===== src/rtl/wta_result_collector_pkg.sv =====
`default_nettype none
// ============================================================================
// Module   : wta_result_collector_pkg
// Brief    : Shared constants and record-layout helpers for the WTA result
//            collector: default widths, result FIFO depth and the packed
//            record field offsets {period_idx, neuron, spike_time}.
// Revision : 1.0 - initial release
// ============================================================================
package wta_result_collector_pkg;

  // Default widths match the spiking layer build
  localparam int DEF_NEURON_W      = 4;
  localparam int DEF_TIME_W        = 4;
  localparam int DEF_IDX_W         = 16;
  localparam int DEF_TIME_PERIOD   = 16;
  localparam int DEF_NUM_NEURONS   = 8;
  localparam int RESULT_FIFO_DEPTH = 8;

  // Record layout, LSB first: spike_time, neuron, period_idx
  function automatic int rec_spike_lsb();
    return 0;
  endfunction

  function automatic int rec_neuron_lsb(input int time_w);
    return time_w;
  endfunction

  function automatic int rec_idx_lsb(input int neuron_w, input int time_w);
    return time_w + neuron_w;
  endfunction

  function automatic int rec_width(input int idx_w, input int neuron_w, input int time_w);
    return idx_w + neuron_w + time_w;
  endfunction

endpackage
`default_nettype wire


===== src/rtl/wta_result_collector_if.sv =====
`default_nettype none
// ============================================================================
// Module   : wta_result_collector_if
// Brief    : Valid/ready result stream from the collector to readout logic.
//            master = collector side, slave = consumer side.
// Revision : 1.0 - initial release
// ============================================================================
interface wta_result_collector_if
  import wta_result_collector_pkg::*;
#(
  parameter int NEURON_W = DEF_NEURON_W,
  parameter int TIME_W   = DEF_TIME_W,
  parameter int IDX_W    = DEF_IDX_W
);

  logic                out_valid;
  logic                out_ready;
  logic [NEURON_W-1:0] out_neuron;
  logic [TIME_W-1:0]   out_spike_time;
  logic                out_no_spike;
  logic [IDX_W-1:0]    out_period_idx;

  modport master (
    output out_valid,
    output out_neuron,
    output out_spike_time,
    output out_no_spike,
    output out_period_idx,
    input  out_ready
  );

  modport slave (
    input  out_valid,
    input  out_neuron,
    input  out_spike_time,
    input  out_no_spike,
    input  out_period_idx,
    output out_ready
  );

endinterface
`default_nettype wire


===== src/rtl/wta_result_collector_sync_fifo.sv =====
`default_nettype none
// ============================================================================
// Module   : wta_result_collector_sync_fifo
// Brief    : Generic synchronous first-word-fall-through FIFO. The head entry
//            is always visible on rdata; a push while full is accepted only
//            when a pop happens on the same edge. DEPTH must be a power of
//            two (>= 2) so the pointers wrap naturally.
// Revision : 1.0 - initial release
// ============================================================================
module wta_result_collector_sync_fifo #(
  parameter int WIDTH = 24,
  parameter int DEPTH = 8
) (
  input  wire logic                     clk,
  input  wire logic                     rst_l,
  input  wire logic                     push,
  input  wire logic [WIDTH-1:0]         wdata,
  input  wire logic                     pop,
  output logic      [WIDTH-1:0]         rdata,
  output logic                          full,
  output logic                          empty,
  output logic      [$clog2(DEPTH):0]   count
);

  localparam int AW = $clog2(DEPTH);
  localparam int CW = AW + 1;

  logic [WIDTH-1:0] r_mem [DEPTH];
  logic [AW-1:0]    r_wr_ptr;
  logic [AW-1:0]    r_rd_ptr;
  logic [CW-1:0]    r_count;
  logic             w_do_push;
  logic             w_do_pop;

  assign empty     = (r_count == '0);
  assign full      = (r_count == CW'(DEPTH));
  assign count     = r_count;
  assign rdata     = r_mem[r_rd_ptr];
  // A pop on an empty FIFO is ignored; a full FIFO accepts a push only
  // when it is being popped on the same edge
  assign w_do_pop  = pop && !empty;
  assign w_do_push = push && (!full || w_do_pop);

  // Storage write; cleared on reset so the head reads zero when empty
  always_ff @(posedge clk or negedge rst_l) begin
    if (!rst_l) begin
      for (int i = 0; i < DEPTH; i++) r_mem[i] <= '0;
    end else if (w_do_push) begin
      r_mem[r_wr_ptr] <= wdata;
    end
  end

  // Pointer and exact occupancy bookkeeping
  always_ff @(posedge clk or negedge rst_l) begin
    if (!rst_l) begin
      r_wr_ptr <= '0;
      r_rd_ptr <= '0;
      r_count  <= '0;
    end else begin
      if (w_do_push) r_wr_ptr <= r_wr_ptr + 1'b1;
      if (w_do_pop)  r_rd_ptr <= r_rd_ptr + 1'b1;
      case ({w_do_push, w_do_pop})
        2'b10:   r_count <= r_count + 1'b1;
        2'b01:   r_count <= r_count - 1'b1;
        default: r_count <= r_count;
      endcase
    end
  end

endmodule
`default_nettype wire


===== src/rtl/wta_result_collector.sv =====
`default_nettype none
// ============================================================================
// Module   : wta_result_collector
// Brief    : Samples the spiking layer's winner and spike time at the last
//            time step of each period, tags it with a period index and
//            buffers it in a FWFT FIFO presented as a valid/ready stream.
//            Captures arriving while the FIFO is full (and not being popped)
//            are dropped and counted (saturating at 255).
//            Optional feature macro: WTA_WIN_HIST_EN - per-neuron saturating
//            win histogram read through hist_sel/hist_count.
// Revision : 1.0 - initial release
// ============================================================================
module wta_result_collector
  import wta_result_collector_pkg::*;
#(
  parameter int NEURON_W    = DEF_NEURON_W,
  parameter int TIME_W      = DEF_TIME_W,
  parameter int TIME_PERIOD = DEF_TIME_PERIOD,
  parameter int DEPTH       = RESULT_FIFO_DEPTH,
  parameter int IDX_W       = DEF_IDX_W,
  parameter int NUM_NEURONS = DEF_NUM_NEURONS
) (
  input  wire logic                   clk,
  input  wire logic                   rst_l,
  input  wire logic [TIME_W-1:0]      time_val,
  input  wire logic [NEURON_W-1:0]    winning_neuron,
  input  wire logic [TIME_W-1:0]      output_spike_time,
  wta_result_collector_if.master      out_if,
  output logic      [$clog2(DEPTH):0] fifo_count,
  output logic      [7:0]             drop_cnt,
  input  wire logic [NEURON_W-1:0]    hist_sel,
  input  wire logic                   hist_clr,
  output logic      [7:0]             hist_count
);

  localparam int                REC_W      = rec_width(IDX_W, NEURON_W, TIME_W);
  localparam int                SPIKE_LSB  = rec_spike_lsb();
  localparam int                NEURON_LSB = rec_neuron_lsb(TIME_W);
  localparam int                IDX_LSB    = rec_idx_lsb(NEURON_W, TIME_W);
  localparam logic [TIME_W-1:0] CAP_TIME   = TIME_W'(TIME_PERIOD - 1);
  localparam logic [TIME_W-1:0] NO_SPIKE   = {TIME_W{1'b1}};

  logic [IDX_W-1:0] r_period_idx;
  logic [7:0]       r_drop_cnt;
  logic [REC_W-1:0] w_rec;
  logic [REC_W-1:0] w_head;
  logic             w_capture;
  logic             w_full;
  logic             w_empty;

  // Only the last step of the period captures; out-of-range time never matches
  assign w_capture = (time_val == CAP_TIME);
  assign w_rec     = {r_period_idx, winning_neuron, output_spike_time};

  wta_result_collector_sync_fifo #(
    .WIDTH (REC_W),
    .DEPTH (DEPTH)
  ) u_fifo (
    .clk   (clk),
    .rst_l (rst_l),
    .push  (w_capture),
    .wdata (w_rec),
    .pop   (out_if.out_ready),
    .rdata (w_head),
    .full  (w_full),
    .empty (w_empty),
    .count (fifo_count)
  );

  assign out_if.out_valid      = !w_empty;
  assign out_if.out_spike_time = w_head[SPIKE_LSB  +: TIME_W];
  assign out_if.out_neuron     = w_head[NEURON_LSB +: NEURON_W];
  assign out_if.out_period_idx = w_head[IDX_LSB    +: IDX_W];
  assign out_if.out_no_spike   = (out_if.out_spike_time == NO_SPIKE);
  assign drop_cnt              = r_drop_cnt;

  // Period index advances on every capture, dropped or not; drops saturate
  always_ff @(posedge clk or negedge rst_l) begin
    if (!rst_l) begin
      r_period_idx <= '0;
      r_drop_cnt   <= '0;
    end else if (w_capture) begin
      r_period_idx <= r_period_idx + 1'b1;
      // Full implies non-empty, so out_ready alone means a pop frees a slot
      if (w_full && !out_if.out_ready && (r_drop_cnt != 8'hFF))
        r_drop_cnt <= r_drop_cnt + 1'b1;
    end
  end

`ifdef WTA_WIN_HIST_EN
  logic [7:0] r_hist [NUM_NEURONS];

  // Win histogram: clear wins over increment; no-spike periods are not wins
  always_ff @(posedge clk or negedge rst_l) begin
    if (!rst_l) begin
      for (int i = 0; i < NUM_NEURONS; i++) r_hist[i] <= '0;
    end else if (hist_clr) begin
      for (int i = 0; i < NUM_NEURONS; i++) r_hist[i] <= '0;
    end else if (w_capture && (output_spike_time != NO_SPIKE)) begin
      for (int i = 0; i < NUM_NEURONS; i++) begin
        if ((32'(winning_neuron) == i) && (r_hist[i] != 8'hFF))
          r_hist[i] <= r_hist[i] + 1'b1;
      end
    end
  end

  // Histogram read mux; out-of-range selects read as zero
  always_comb begin
    hist_count = '0;
    for (int i = 0; i < NUM_NEURONS; i++) begin
      if (32'(hist_sel) == i) hist_count = r_hist[i];
    end
  end
`else
  logic unused_hist;

  assign unused_hist = ^{hist_sel, hist_clr};
  assign hist_count  = '0;
`endif

endmodule
`default_nettype wire


===== src/flat_wrapper.sv =====
// flat-port wrapper written by rule: the top's interface ports become plain ports
module wta_result_collector_flat import wta_result_collector_pkg::*;
#(
  parameter int NEURON_W    = DEF_NEURON_W,
  parameter int TIME_W      = DEF_TIME_W,
  parameter int TIME_PERIOD = DEF_TIME_PERIOD,
  parameter int DEPTH       = RESULT_FIFO_DEPTH,
  parameter int IDX_W       = DEF_IDX_W,
  parameter int NUM_NEURONS = DEF_NUM_NEURONS
)
  (clk, rst_l, time_val, winning_neuron, output_spike_time, fifo_count, drop_cnt, hist_sel, hist_clr, hist_count, out_if_out_valid, out_if_out_neuron, out_if_out_spike_time, out_if_out_no_spike, out_if_out_period_idx, out_if_out_ready);
  wta_result_collector_if #(.NEURON_W(NEURON_W), .TIME_W(TIME_W), .IDX_W(IDX_W)) out_if_i ();
  input  wire logic clk;
  input  wire logic rst_l;
  input  wire logic [TIME_W-1:0] time_val;
  input  wire logic [NEURON_W-1:0] winning_neuron;
  input  wire logic [TIME_W-1:0] output_spike_time;
  output logic      [$clog2(DEPTH):0] fifo_count;
  output logic      [7:0] drop_cnt;
  input  wire logic [NEURON_W-1:0] hist_sel;
  input  wire logic hist_clr;
  output logic      [7:0] hist_count;
  output wire logic [$bits(out_if_i.out_valid)-1:0] out_if_out_valid;
  output wire logic [$bits(out_if_i.out_neuron)-1:0] out_if_out_neuron;
  output wire logic [$bits(out_if_i.out_spike_time)-1:0] out_if_out_spike_time;
  output wire logic [$bits(out_if_i.out_no_spike)-1:0] out_if_out_no_spike;
  output wire logic [$bits(out_if_i.out_period_idx)-1:0] out_if_out_period_idx;
  input wire logic [$bits(out_if_i.out_ready)-1:0] out_if_out_ready;
  assign out_if_out_valid = out_if_i.out_valid;
  assign out_if_out_neuron = out_if_i.out_neuron;
  assign out_if_out_spike_time = out_if_i.out_spike_time;
  assign out_if_out_no_spike = out_if_i.out_no_spike;
  assign out_if_out_period_idx = out_if_i.out_period_idx;
  assign out_if_i.out_ready = out_if_out_ready;
  wta_result_collector #(.NEURON_W(NEURON_W), .TIME_W(TIME_W), .TIME_PERIOD(TIME_PERIOD), .DEPTH(DEPTH), .IDX_W(IDX_W), .NUM_NEURONS(NUM_NEURONS)) u_core (.clk(clk), .rst_l(rst_l), .time_val(time_val), .winning_neuron(winning_neuron), .output_spike_time(output_spike_time), .out_if(out_if_i), .fifo_count(fifo_count), .drop_cnt(drop_cnt), .hist_sel(hist_sel), .hist_clr(hist_clr), .hist_count(hist_count));
endmodule

===== config.mk =====
export PLATFORM = ihp-sg13g2
export DESIGN_NAME = wta_result_collector_flat
export DESIGN_NICKNAME = d
export VERILOG_FILES = /design/src/rtl/wta_result_collector_pkg.sv /design/src/rtl/wta_result_collector_if.sv /design/src/rtl/wta_result_collector_sync_fifo.sv /design/src/rtl/wta_result_collector.sv /design/src/flat_wrapper.sv
export SDC_FILE = /design/constraint.sdc
export NUM_CORES = 1
export LEC_CHECK = 0
export BUFFER_PORTS_ARGS = -buffer_cell sg13g2_buf_1
export CORE_MARGIN = 20
export CORE_UTILIZATION = 30
export CTS_CLUSTER_DIAMETER = 50
export DETAILED_ROUTE_END_ITERATION = 10
export PLACE_DENSITY_LB_ADDON = 0.25
export SETUP_SLACK_MARGIN = 0.5
export SLEW_MARGIN = 20
export SYNTH_ARGS = -nofsm -noshare
export SYNTH_HDL_FRONTEND = slang
export SYNTH_HIERARCHICAL = 1
export SYNTH_SLANG_ARGS = --single-unit

===== constraint.sdc =====
create_clock -name clk -period 1.77 [get_ports clk]
set_input_delay 0.177 -clock clk [delete_from_list [all_inputs] [get_ports clk]]
set_output_delay 0.177 -clock clk [all_outputs]
set_load 0.01 [all_outputs]

==> results of run 1 <==
[worst max path at each step]
stage / slack (ns) / cells after the start / to
floorplan: 0.48 / 8 / u_core/u_fifo/r_mem[14]
global placement: 0.12 / 8 / u_core/u_fifo/r_mem[25]
detailed placement: 0.17 / 8 / u_core/u_fifo/r_mem[27]
CTS: 0.29 / 6 / out_if_out_no_spike
global route: 0.23 / 6 / out_if_out_neuron[2]
finish: 0.33 / 6 / out_if_out_no_spike
[power groups by stage]
stage	sequential, mW	clock, mW	combinational [mW]
finish	8.41	5.87	3.96
global placement	8.48	0	3.20
floorplan	8.26	0	2.62
detailed placement	8.48	0	3.21
global route	8.49	6.13	4.19
CTS	8.41	5.92	3.84
[sequential cells by signal, indices dropped and copies added, names as in the netlist]
register / count
u_core/u_fifo/r_mem: 192
u_core/r_period_idx: 16
u_core/drop_cnt: 8
u_core/u_fifo/count: 4
u_core/u_fifo/r_rd_ptr: 3
u_core/u_fifo/r_wr_ptr: 3
[worst max-delay path, stage by stage (launching register included)]
cell and delay, ns:
dfrbpq_2 0.21, buf_8 0.11, buf_16 0.08, mux4_1 0.20
mux2_1 0.12, and4_1 0.16, buf_2 0.09
[what timing repair did]
| action | CTS | global route |
|---|---|---|
| setup buffers | 27 | 16 |
| setup endpoints to repair | 218 | 201 |
| pin swaps | 3 | 3 |
| endpoints found under the hold margin | 0 | 0 |
| gates resized for setup | 100 | 58 |
[layout by cell type, fill, tap and decap left out, types with 8 or more instances in the layout]
master	n
buf_1	100
buf_16	63
buf_2	53
buf_4	8
buf_8	52
dfrbpq_1	219
inv_1	11
mux2_1	216
mux4_1	48
nand2_1	12
nand3_1	12
nand4_1	13
tielo	8
xnor2_1	21
xor2_1	8
[final cells by class]
class	count	area, µm²	share of cell area, %
Multi-Input combinational cell	385	7100	29.8
Tie cell	8	58.1	0.244
Clock buffer	54	2210	9.27
Timing Repair Buffer	222	3200	13.4
Clock inverter	19	152	0.639
Inverter	6	34.5	0.145
Sequential cell	226	11100	46.5
[layer usage]
| layer | vias to the layer above | routed length [µm] | track usage [%] |
|---|---|---|---|
| Metal3 | 20 | 16500 | 9.28 |
| Metal1 | 3184 | - | - |
| Metal4 | 0 | 94 | 0 |
| Metal2 | 2813 | 17600 | 12.0 |
| Metal5 | - | 0 | 0 |
[cells by family after synthesis]
| family | Yosys count | share of synthesized area [%] |
|---|---|---|
| other cells | 1 | 0.0376 |
| mux | 266 | 30.0 |
| compound gates | 13 | 0.696 |
| buf+inv | 89 | 5.83 |
| flops | 226 | 57.4 |
| simple gates | 77 | 3.83 |
| xor+xnor | 29 | 2.18 |
[through the flow]
stage / instances / hold WS, ns / setup WS, ns / cell area (µm²)
after floorplan: 708 / 0.258 / 0.484 / 19300
after global placement: 804 / 0.273 / 0.122 / 19800
after detailed placement: 804 / 0.272 / 0.170 / 19800
after CTS: 904 / 0.136 / 0.291 / 23100
after global routing: 920 / 0.140 / 0.227 / 23800
final: 920 / 0.165 / 0.327 / 23800
==> metrics.cfg, run 1 <==
[outcome]
run_status = finished clean

[synthesis]
syn-cell-area_um2 = 19300
yosysMostFrequentCell = dfrbpq_1
yosys_warnings = 5
synth_area_leaders = dfrbpq_1 57%, mux2_1 21%, mux4_1 9.5%, buf_8 2.7%, buf_1 1.7%
ys_seq_elements = 226
synth_ff_type = dfrbpq_1
synthCells = 701
yosysUniqueCellTypes = 31
ys_seq_area_share_pct = 57.4
synth_top_area_share_pct = 57.4
avgSynthCellArea_um2 = 27.5
yosysTopAreaCell = dfrbpq_1
ys_top_cells_by_count = 226 x dfrbpq_1, 218 x mux2_1, 48 x mux4_1

[sta]
slew_headroom_pct = 88.7
rsz0062_at_grt = yes
worstMarginPinSlew_ns = 0.283
drv_fanout = 0
hold_violations = 0
finalClockSkew_ns = 0.00930
tns_ns = 0
timing.fmax_mhz = 693
finalCritPeriodShare_pct = 81.5
period_needed_ns = 1.44
setup_viol = 0
slew_violations = 0

[clock_tree]
clk_path_buf_depth = 3
htree_levels = 3
cts_made_buffers = 47
hold_buffers = 0
clock_latency_ns = 0.31
cts_tree = built
clkTransAtPathRegs_ns = 0.02
cts_sinks = 226
cts_root_buf = buf_8

[place]
portBuffers = 52
place_congestion = 0.471
dp_hpwl_um = 23700

[floorplanning]
rows = 66
dieArea_um2 = 86100
core_area_um2 = 63100
die_w_um = 294
start_util_pct = 30.6
io_pins = 66
tapCellCount = 0
die_h_um = 294

[worst_setup_path]
cp-start-kind = register
r2r_slack_ns = 0.49
crit_start = u_core/u_fifo/r_rd_ptr[0]
required_ns = 1.59
cp_max_fo = 6
r2r-end = u_core/u_fifo/r_mem[111]
cp-end-kind = output port
worstSetupPathType = register to output port
timing.rr.start = u_core/u_fifo/count[1]
r2r_cells = 9
arrival_ns = 1.27

[pwr]
p_leak_nw = 2670
switching_share_pct = 19.0
p_switching_mw = 3.47
p_seq_share_pct = 46.1
power_density_nw_per_um2 = 765
peakVddDrop_mv = 5.34
totalPowerFinal_mw = 18.2
p_clk_share_pct = 32.2
p_int_mw = 14.8
p_comb_share_pct = 21.7

[global_route]
antenna_found_initial = 0
grt_pass1_vias = 6840
grt_max_degree = 9
grt_overflow = 0
grt_pass1_wl_um = 51700
gr-usage-all-layers_pct = 5.26

[detailed_routing]
wirelength_um = 34200
drcViolationCount = 0
route.vias.total = 6017
post_drt_wl_per_cell_um = 37.2
ant_nets = 0
dr.pass1.iters = 4
dr.first_iter.drc_count = 214
via_per_inst = 6.54

[min_path]
holdPathStages = 2
hold_class = input port to register
hp-start = winning_neuron[3]
min_to = u_core/u_fifo/r_mem[127]

[cells_and_area]
fill_cells = 3681
finish.net_count = 916
area_growth_pct = 23.6
final_layout_size_suffix_gt1_share_pct = 22.3
diodes = 0
fin_util_pct = 37.8

[run]
maxCapViolations = 0

Note: power is estimated with default switching activity, not from simulation.
==> run 2, diff against run 1 <==
==> constraint.sdc (replaced) <==
create_clock -name clk -period 1.5 [get_ports clk]
set_input_delay 0.15 -clock clk [delete_from_list [all_inputs] [get_ports clk]]
set_output_delay 0.15 -clock clk [all_outputs]
set_load 0.01 [all_outputs]
==> metrics.cfg, run 2 (synthesis results as in run 1) <==
[outcome]
run_status = finished clean  ; unchanged

[cells_and_area]
final_layout_size_suffix_gt1_share_pct = 27.2  ; was 22.3%
area_growth_pct = 29.2  ; was 23.6%
design_area_um2 = 24900  ; was 23,800 µm²
fill_cells = 3611  ; was 3,681
regMostFlops = u_core/u_fifo/r_mem  ; unchanged
layoutNonFillerInstCount = 947  ; was 920
layout_common_cells = 215 x mux2_1, 212 x dfrbpq_1, 93 x buf_1  ; was 219 x dfrbpq_1, 216 x mux2_1, 100 x buf_1
final_common_cell = mux2_1  ; was dfrbpq_1
finish.net_count = 940  ; was 916
largest_register_ffs = 192  ; unchanged
diodes = 0  ; unchanged

[detailed_routing]
via_per_inst = 6.46  ; was 6.54
drcViolationCount = 0  ; unchanged
route.vias.total = 6116  ; was 6,017
dr.first_iter.drc_count = 188  ; was 214
post_drt_wl_per_cell_um = 36.9  ; was 37.2 µm
dr.pass1.iters = 4  ; unchanged
wirelength_um = 35000  ; was 34,200 µm
ant_nets = 0  ; unchanged

[floorplanning]
die_w_um = 294  ; unchanged
die_h_um = 294  ; unchanged
io_pins = 66  ; unchanged
start_util_pct = 30.6  ; unchanged
tapCellCount = 0  ; unchanged
dieArea_um2 = 86100  ; unchanged
rows = 66  ; unchanged
core_area_um2 = 63100  ; unchanged

[min_path]
hold_class = input port to register  ; unchanged

[global_route]
grt_pass1_wl_um = 52900  ; was 51,700 µm
grt_overflow = 0  ; unchanged
gr-usage-all-layers_pct = 5.39  ; was 5.26%
antenna_found_initial = 0  ; unchanged
grt_max_degree = 9  ; unchanged
grt_pass1_vias = 7047  ; was 6,840

[worst_setup_path]
cp-start-kind = register  ; unchanged
arrival_ns = 1.27  ; about the same
worstSetupPathType = register to output port  ; unchanged
cp_max_fo = 8  ; was 6
required_ns = 1.35  ; was 1.59 ns
cp-end-kind = output port  ; unchanged

[sta]
slew_headroom_pct = 87.8  ; was 88.7%
drv_fanout = 0  ; unchanged
finalCritPeriodShare_pct = 94.7
worstMarginPinSlew_ns = 0.307  ; was 0.283 ns
hold_violations = 0  ; unchanged
slew_violations = 0  ; unchanged
rsz0062_at_grt = yes  ; unchanged
finalClockSkew_ns = 0.00648  ; was 0.00930 ns
setup_viol = 0  ; unchanged
timing.fmax_mhz = 704
fin_ws_ns = 0.0797  ; was 0.327 ns
period_needed_ns = 1.42

[clock_tree]
clk_path_buf_depth = 3  ; unchanged
cts_root_buf = buf_8  ; unchanged
clkTransAtPathRegs_ns = 0.02  ; about the same
cts_made_buffers = 45  ; was 47
htree_levels = 3  ; unchanged
hold_buffers = 0  ; unchanged
clock_latency_ns = 0.31  ; about the same
cts_sinks = 226  ; unchanged
cts_tree = built  ; unchanged

[pwr]
totalPowerFinal_mw = 21.3  ; was 18.2 mW
p_leak_nw = 2630  ; was 2670 nW
peakVddDrop_mv = 17.0  ; was 5.34 mV
power_density_nw_per_um2 = 856  ; was 765 nW/µm²

[place]
place_congestion = 0.485  ; was 0.471
dp.cells = 819  ; was 804
pre_cts_slack_ns = 0.125  ; was 0.170 ns
place_area_um2 = 20300  ; was 19,800 µm²
portBuffers = 52  ; unchanged
dp_hpwl_um = 23900  ; was 23,700 µm

[run]
maxCapViolations = 0  ; unchanged

==> run 2: cell type report <==
cell class / instances / area, µm² / share of cell area, %
Clock inverter: 19 / 129 / 0.517
Tie cell: 8 / 58.1 / 0.233
Multi-Input combinational cell: 385 / 7170 / 28.8
Sequential cell: 226 / 11100 / 44.5
Inverter: 6 / 34.5 / 0.138
Timing Repair Buffer: 248 / 4230 / 17.0
Clock buffer: 55 / 2190 / 8.79
==> run 2: worst paths after layout <==
check	startpoint	end	slack (ns)	depth (start not counted)
max	u_core/u_fifo/r_rd_ptr[0]	out_if_out_no_spike	0.08	5
min	winning_neuron[0]	u_core/u_fifo/r_mem[148]	0.14	2
max reg2reg	u_core/u_fifo/count[0]	u_core/u_fifo/r_mem[170]	0.33	8
min reg2reg	u_core/r_period_idx[15]	u_core/r_period_idx[15]	0.28	1
max in group asynchronous	rst_l	u_core/u_fifo/r_mem[41]	0.76	3
min in group asynchronous	rst_l	u_core/u_fifo/r_mem[120]	0.35	2
==> run 2: metal layers <==
| layer | GRT usage (%) | routed length, µm | share of wire [%] | up-vias |
|---|---|---|---|---|
| Metal2 | 12.3 | 17800 | 51 | 2830 |
| Metal1 | - | - | - | 3230 |
| Metal5 | 0 | 2 | 0.0057 | - |
| Metal3 | 9.49 | 17000 | 48 | 54 |
| Metal4 | 0 | 222 | 0.64 | 2 |
==> run 2: critical path, cell delays in order (launching register included) <==
cell and delay (ns):
dfrbpq_2 0.27, buf_16 0.13, mux4_1 0.22, mux2_2 0.16, and4_1 0.10, buf_2 0.08
==> run 2: per-stage QoR <==
stage               hold WS [ns]   TNS, ns  util (%)
global route               0.114  -0.00882      39.5
detailed placement         0.276         0      32.1
floorplan                  0.247         0         -
CTS                        0.109         0      38.4
global placement           0.273         0      32.1
finish                     0.138         0      39.5
==> run 2: report_power, final <==
group	internal (mW)	total, mW	switching (mW)
clock network	4.69	6.81	2.12
logic	3.10	4.60	1.50
registers	9.49	9.91	0.423
total	17.3	21.3	4.04
==> run 2: what timing repair did <==
item / in CTS / in global routing
pin swaps: 15 / 10
cloned: 0 / 0
setup endpoints to repair: 240 / 246
setup buffers: 40 / 14
gates resized for setup: 162 / 57
==> run 3, diff against run 2 <==
--- a/config.mk
+++ b/config.mk
@@ -5,9 +5,12 @@
 export SDC_FILE = /design/constraint.sdc
 export NUM_CORES = 1
 export LEC_CHECK = 0
+export ABC_AREA = 1
 export BUFFER_PORTS_ARGS = -buffer_cell sg13g2_buf_1
+export CORE_ASPECT_RATIO = 1.5
 export CORE_MARGIN = 20
 export CORE_UTILIZATION = 30
+export CTS_BUF_LIST = sg13g2_buf_4 sg13g2_buf_8
 export CTS_CLUSTER_DIAMETER = 50
 export DETAILED_ROUTE_END_ITERATION = 10
 export PLACE_DENSITY_LB_ADDON = 0.25
==> metrics.cfg, run 3 <==
[synthesis]
ys_seq_area_share_pct = 54.5  ; was 57.4%
yosysMostFrequentCell = nand2_1  ; was dfrbpq_1
synth_ff_type = dfrbpq_1  ; unchanged
yosys_warnings = 5  ; unchanged
yosysTopAreaCell = dfrbpq_1  ; unchanged
ys_top_cells_by_count = 447 x nand2_1, 226 x dfrbpq_1, 69 x inv_1  ; was 226 x dfrbpq_1, 218 x mux2_1, 48 x mux4_1
synthCells = 1235  ; was 701
synth_area_leaders = dfrbpq_1 55%, nand2_1 16%, a221oi_1 2.8%, buf_8 2.8%, a21oi_1 2.5%  ; was dfrbpq_1 57%, mux2_1 21%, mux4_1 9.5%, buf_8 2.7%, buf_1 1.7%
yosysUniqueCellTypes = 31  ; unchanged
synth_top_area_share_pct = 54.5  ; was 57.4%
ys_seq_elements = 226  ; unchanged
avgSynthCellArea_um2 = 16.4  ; was 27.5 µm²
syn-cell-area_um2 = 20300  ; was 19,300 µm²

[floorplanning]
rows = 83  ; was 66
core_area_um2 = 66600  ; was 63,100 µm²
tapCellCount = 0  ; unchanged
dieArea_um2 = 90600  ; was 86,100 µm²
die_h_um = 359  ; was 294 µm
die_w_um = 252  ; was 294 µm
start_util_pct = 30.5  ; was 30.6%
io_pins = 66  ; unchanged

[pwr]
p_seq_share_pct = 54.2  ; was 46.5%
p_switching_mw = 5.09  ; was 4.04 mW
power_density_nw_per_um2 = 819  ; was 856 nW/µm²
p_comb_share_pct = 27.1  ; was 21.6%
p_clk_share_pct = 18.7  ; was 32.0%
switching_share_pct = 25.7  ; was 19.0%
p_leak_nw = 2770  ; was 2630 nW
p_int_mw = 14.7  ; was 17.3 mW
peakVddDrop_mv = 28.9  ; was 17.0 mV

[detailed_routing]
dr.pass1.iters = 4  ; unchanged
route.vias.total = 8825  ; was 6,116
ant_nets = 0  ; unchanged
dr.first_iter.drc_count = 435  ; was 188
wl_metal4_um = 828  ; was 222 µm
dr_wl_metal3_um = 17700  ; was 17,000 µm
via_per_inst = 6.00  ; was 6.46
wirelength_um = 44400  ; was 35,000 µm
drcViolationCount = 0  ; unchanged
wl_metal2_um = 25800  ; was 17,800 µm
post_drt_wl_per_cell_um = 30.1  ; was 36.9 µm

[worst_setup_path]
cp_max_fo = 7  ; was 8
cp-start-kind = register  ; unchanged
critPathSlowestCell = dfrbpq_2  ; unchanged
worstSetupPathType = register to output port  ; unchanged
arrival_ns = 1.38  ; was 1.27 ns
required_ns = 1.35  ; about the same
r2r_slack_ns = 0.01  ; was 0.33 ns
critical-path-max-stage-delay_ns = 0.25  ; was 0.27 ns
crit_chain = buf_8 > buf_1 > mux2_1 > a221oi_1 > a21oi_2 > and4_1 > buf_2  ; was buf_16 > mux4_1 > mux2_2 > and4_1 > buf_2
cp-end-kind = output port  ; unchanged

[place]
place_congestion = 0.491  ; was 0.485
portBuffers = 52  ; unchanged
dp_hpwl_um = 33300  ; was 23,900 µm
pre_cts_slack_ns = -0.0623  ; was 0.125 ns

[global_route]
grt_overflow = 0  ; unchanged
antenna_found_initial = 0  ; unchanged
gr-usage-all-layers_pct = 6.58  ; was 5.39%
grt_max_degree = 9  ; unchanged
grt_pass1_vias = 9198  ; was 7,047
grt_pass1_wl_um = 67400  ; was 52,900 µm

[clock_tree]
cts_tree = built  ; unchanged
cts_made_buffers = 39  ; was 45
clk_path_buf_depth = 3  ; unchanged
clock_latency_ns = 0.30  ; was 0.31 ns
htree_levels = 3  ; unchanged
clkTransAtPathRegs_ns = 0.03  ; was 0.02 ns
cts_sinks = 226  ; unchanged
cts_root_buf = buf_8  ; unchanged

[cells_and_area]
final_common_cell = nand2_1  ; was mux2_1
diodes = 0  ; unchanged
area_growth_pct = 18.9  ; was 29.2%
largest_register_ffs = 192  ; unchanged
final_layout_size_suffix_gt1_share_pct = 30.8  ; was 27.2%
finish.net_count = 1484  ; was 940
regMostFlops = u_core/u_fifo/r_mem  ; unchanged
fill_cells = 4327  ; was 3,611
layout_common_cells = 309 x nand2_1, 215 x dfrbpq_1, 182 x nand2_2  ; was 215 x mux2_1, 212 x dfrbpq_1, 93 x buf_1

[min_path]
hold_class = input port to register  ; unchanged

[sta]
slew_headroom_pct = 90.0  ; was 87.8%
rsz0062_at_grt = yes  ; unchanged
tns_ns = -0.0399  ; was 0 ns
timing.fmax_mhz = 652  ; was 704 MHz
slew_violations = 0  ; unchanged
finalCritPeriodShare_pct = 102  ; was 94.7%
drv_fanout = 0  ; unchanged
hold_violations = 0  ; unchanged
worstMarginPinSlew_ns = 0.250  ; was 0.307 ns
setup_viol = 2  ; was 0
finalClockSkew_ns = 0.00614  ; was 0.00648 ns
fin_ws_ns = -0.0339  ; was 0.0797 ns
hold_slack_ns = 0.109  ; was 0.138 ns
period_needed_ns = 1.53  ; was 1.42 ns

[outcome]
run_status = finished with violations  ; was finished clean
violations = setup timing

[run]
maxCapViolations = 0  ; unchanged

-- run 3: final cells by class --
cell class	instances	area [µm²]	area share, %
multi-input combinational	834	8180	33.8
sequential	226	11100	45.9
tie	8	58.1	0.240
clock buffer	42	991	4.10
timing repair buffer	286	3390	14.0
clock inverter	7	39.9	0.165
inverter	69	417	1.73
-- run 3: layer usage --
metal	track usage, %	up-vias	part of all wire [%]
Metal3	9.42	107	40
Metal4	0	0	1.9
Metal2	17.9	4096	58
Metal5	0	-	0
Metal1	-	4622	-
-- run 3: power groups by stage --
stage	registers, mW	logic, mW	clock network [mW]
6_report	10.7	5.36	3.70
5_1_grt	10.8	6.01	3.98
4_1_cts	10.7	5.34	3.75
3_5_place_dp	10.8	4.75	0
3_3_place_gp	10.8	4.70	0
2_1_floorplan	10.6	3.24	0
-- run 3: path summary, 6_finish.rpt --
check | from | to | cells after the start
min in group asynchronous | rst_l | u_core/drop_cnt[4] | 1
max reg2reg | u_core/r_period_idx[1] | u_core/r_period_idx[13] | 10
max in group asynchronous | rst_l | u_core/u_fifo/r_mem[150] | 4
min | winning_neuron[3] | u_core/u_fifo/r_mem[103] | 3
max | u_core/u_fifo/r_rd_ptr[0] | out_if_out_no_spike | 7
min reg2reg | u_core/u_fifo/r_mem[87] | u_core/u_fifo/r_mem[87] | 2
-- run 3: repair_timing --
item,in CTS,in global routing
hold buffers,0,0
cloned,0,0
endpoints found under the setup margin,237,246
pin swaps,28,25
setup buffers,17,15
gates resized for setup,105,31
-- run 3: cells by family (layout without fill, tap and decap cells) --
| group | after synthesis | in the layout | synth area share [%] |
|---|---|---|---|
| simple gates | 622 | 622 | 24.5 |
| flops | 226 | 226 | 54.5 |
| buf+inv | 174 | 404 | 8.64 |
| compound gates | 170 | 170 | 8.95 |
| xor+xnor | 23 | 23 | 1.64 |
| mux | 19 | 19 | 1.70 |
| other cells | 1 | 8 | 0.0357 |
-- run 3: worst max-delay path: cells and delay by family (launching register included) --
family,cells,cell delay (ns)
compound gates,2,0.27
buf+inv,3,0.28
flops,1,0.25
mux,1,0.16
simple gates,1,0.12
-- run 3: per-stage QoR --
stage	instances	total power [mW]	area, µm²	util [%]
6_report	1472	19.8	24200	36.3
3_3_place_gp	1391	15.5	22200	33.4
5_1_grt	1472	20.8	24200	36.3
3_5_place_dp	1391	15.5	22200	33.4
4_1_cts	1457	19.8	23800	35.8
2_1_floorplan	1242	13.9	21600	-
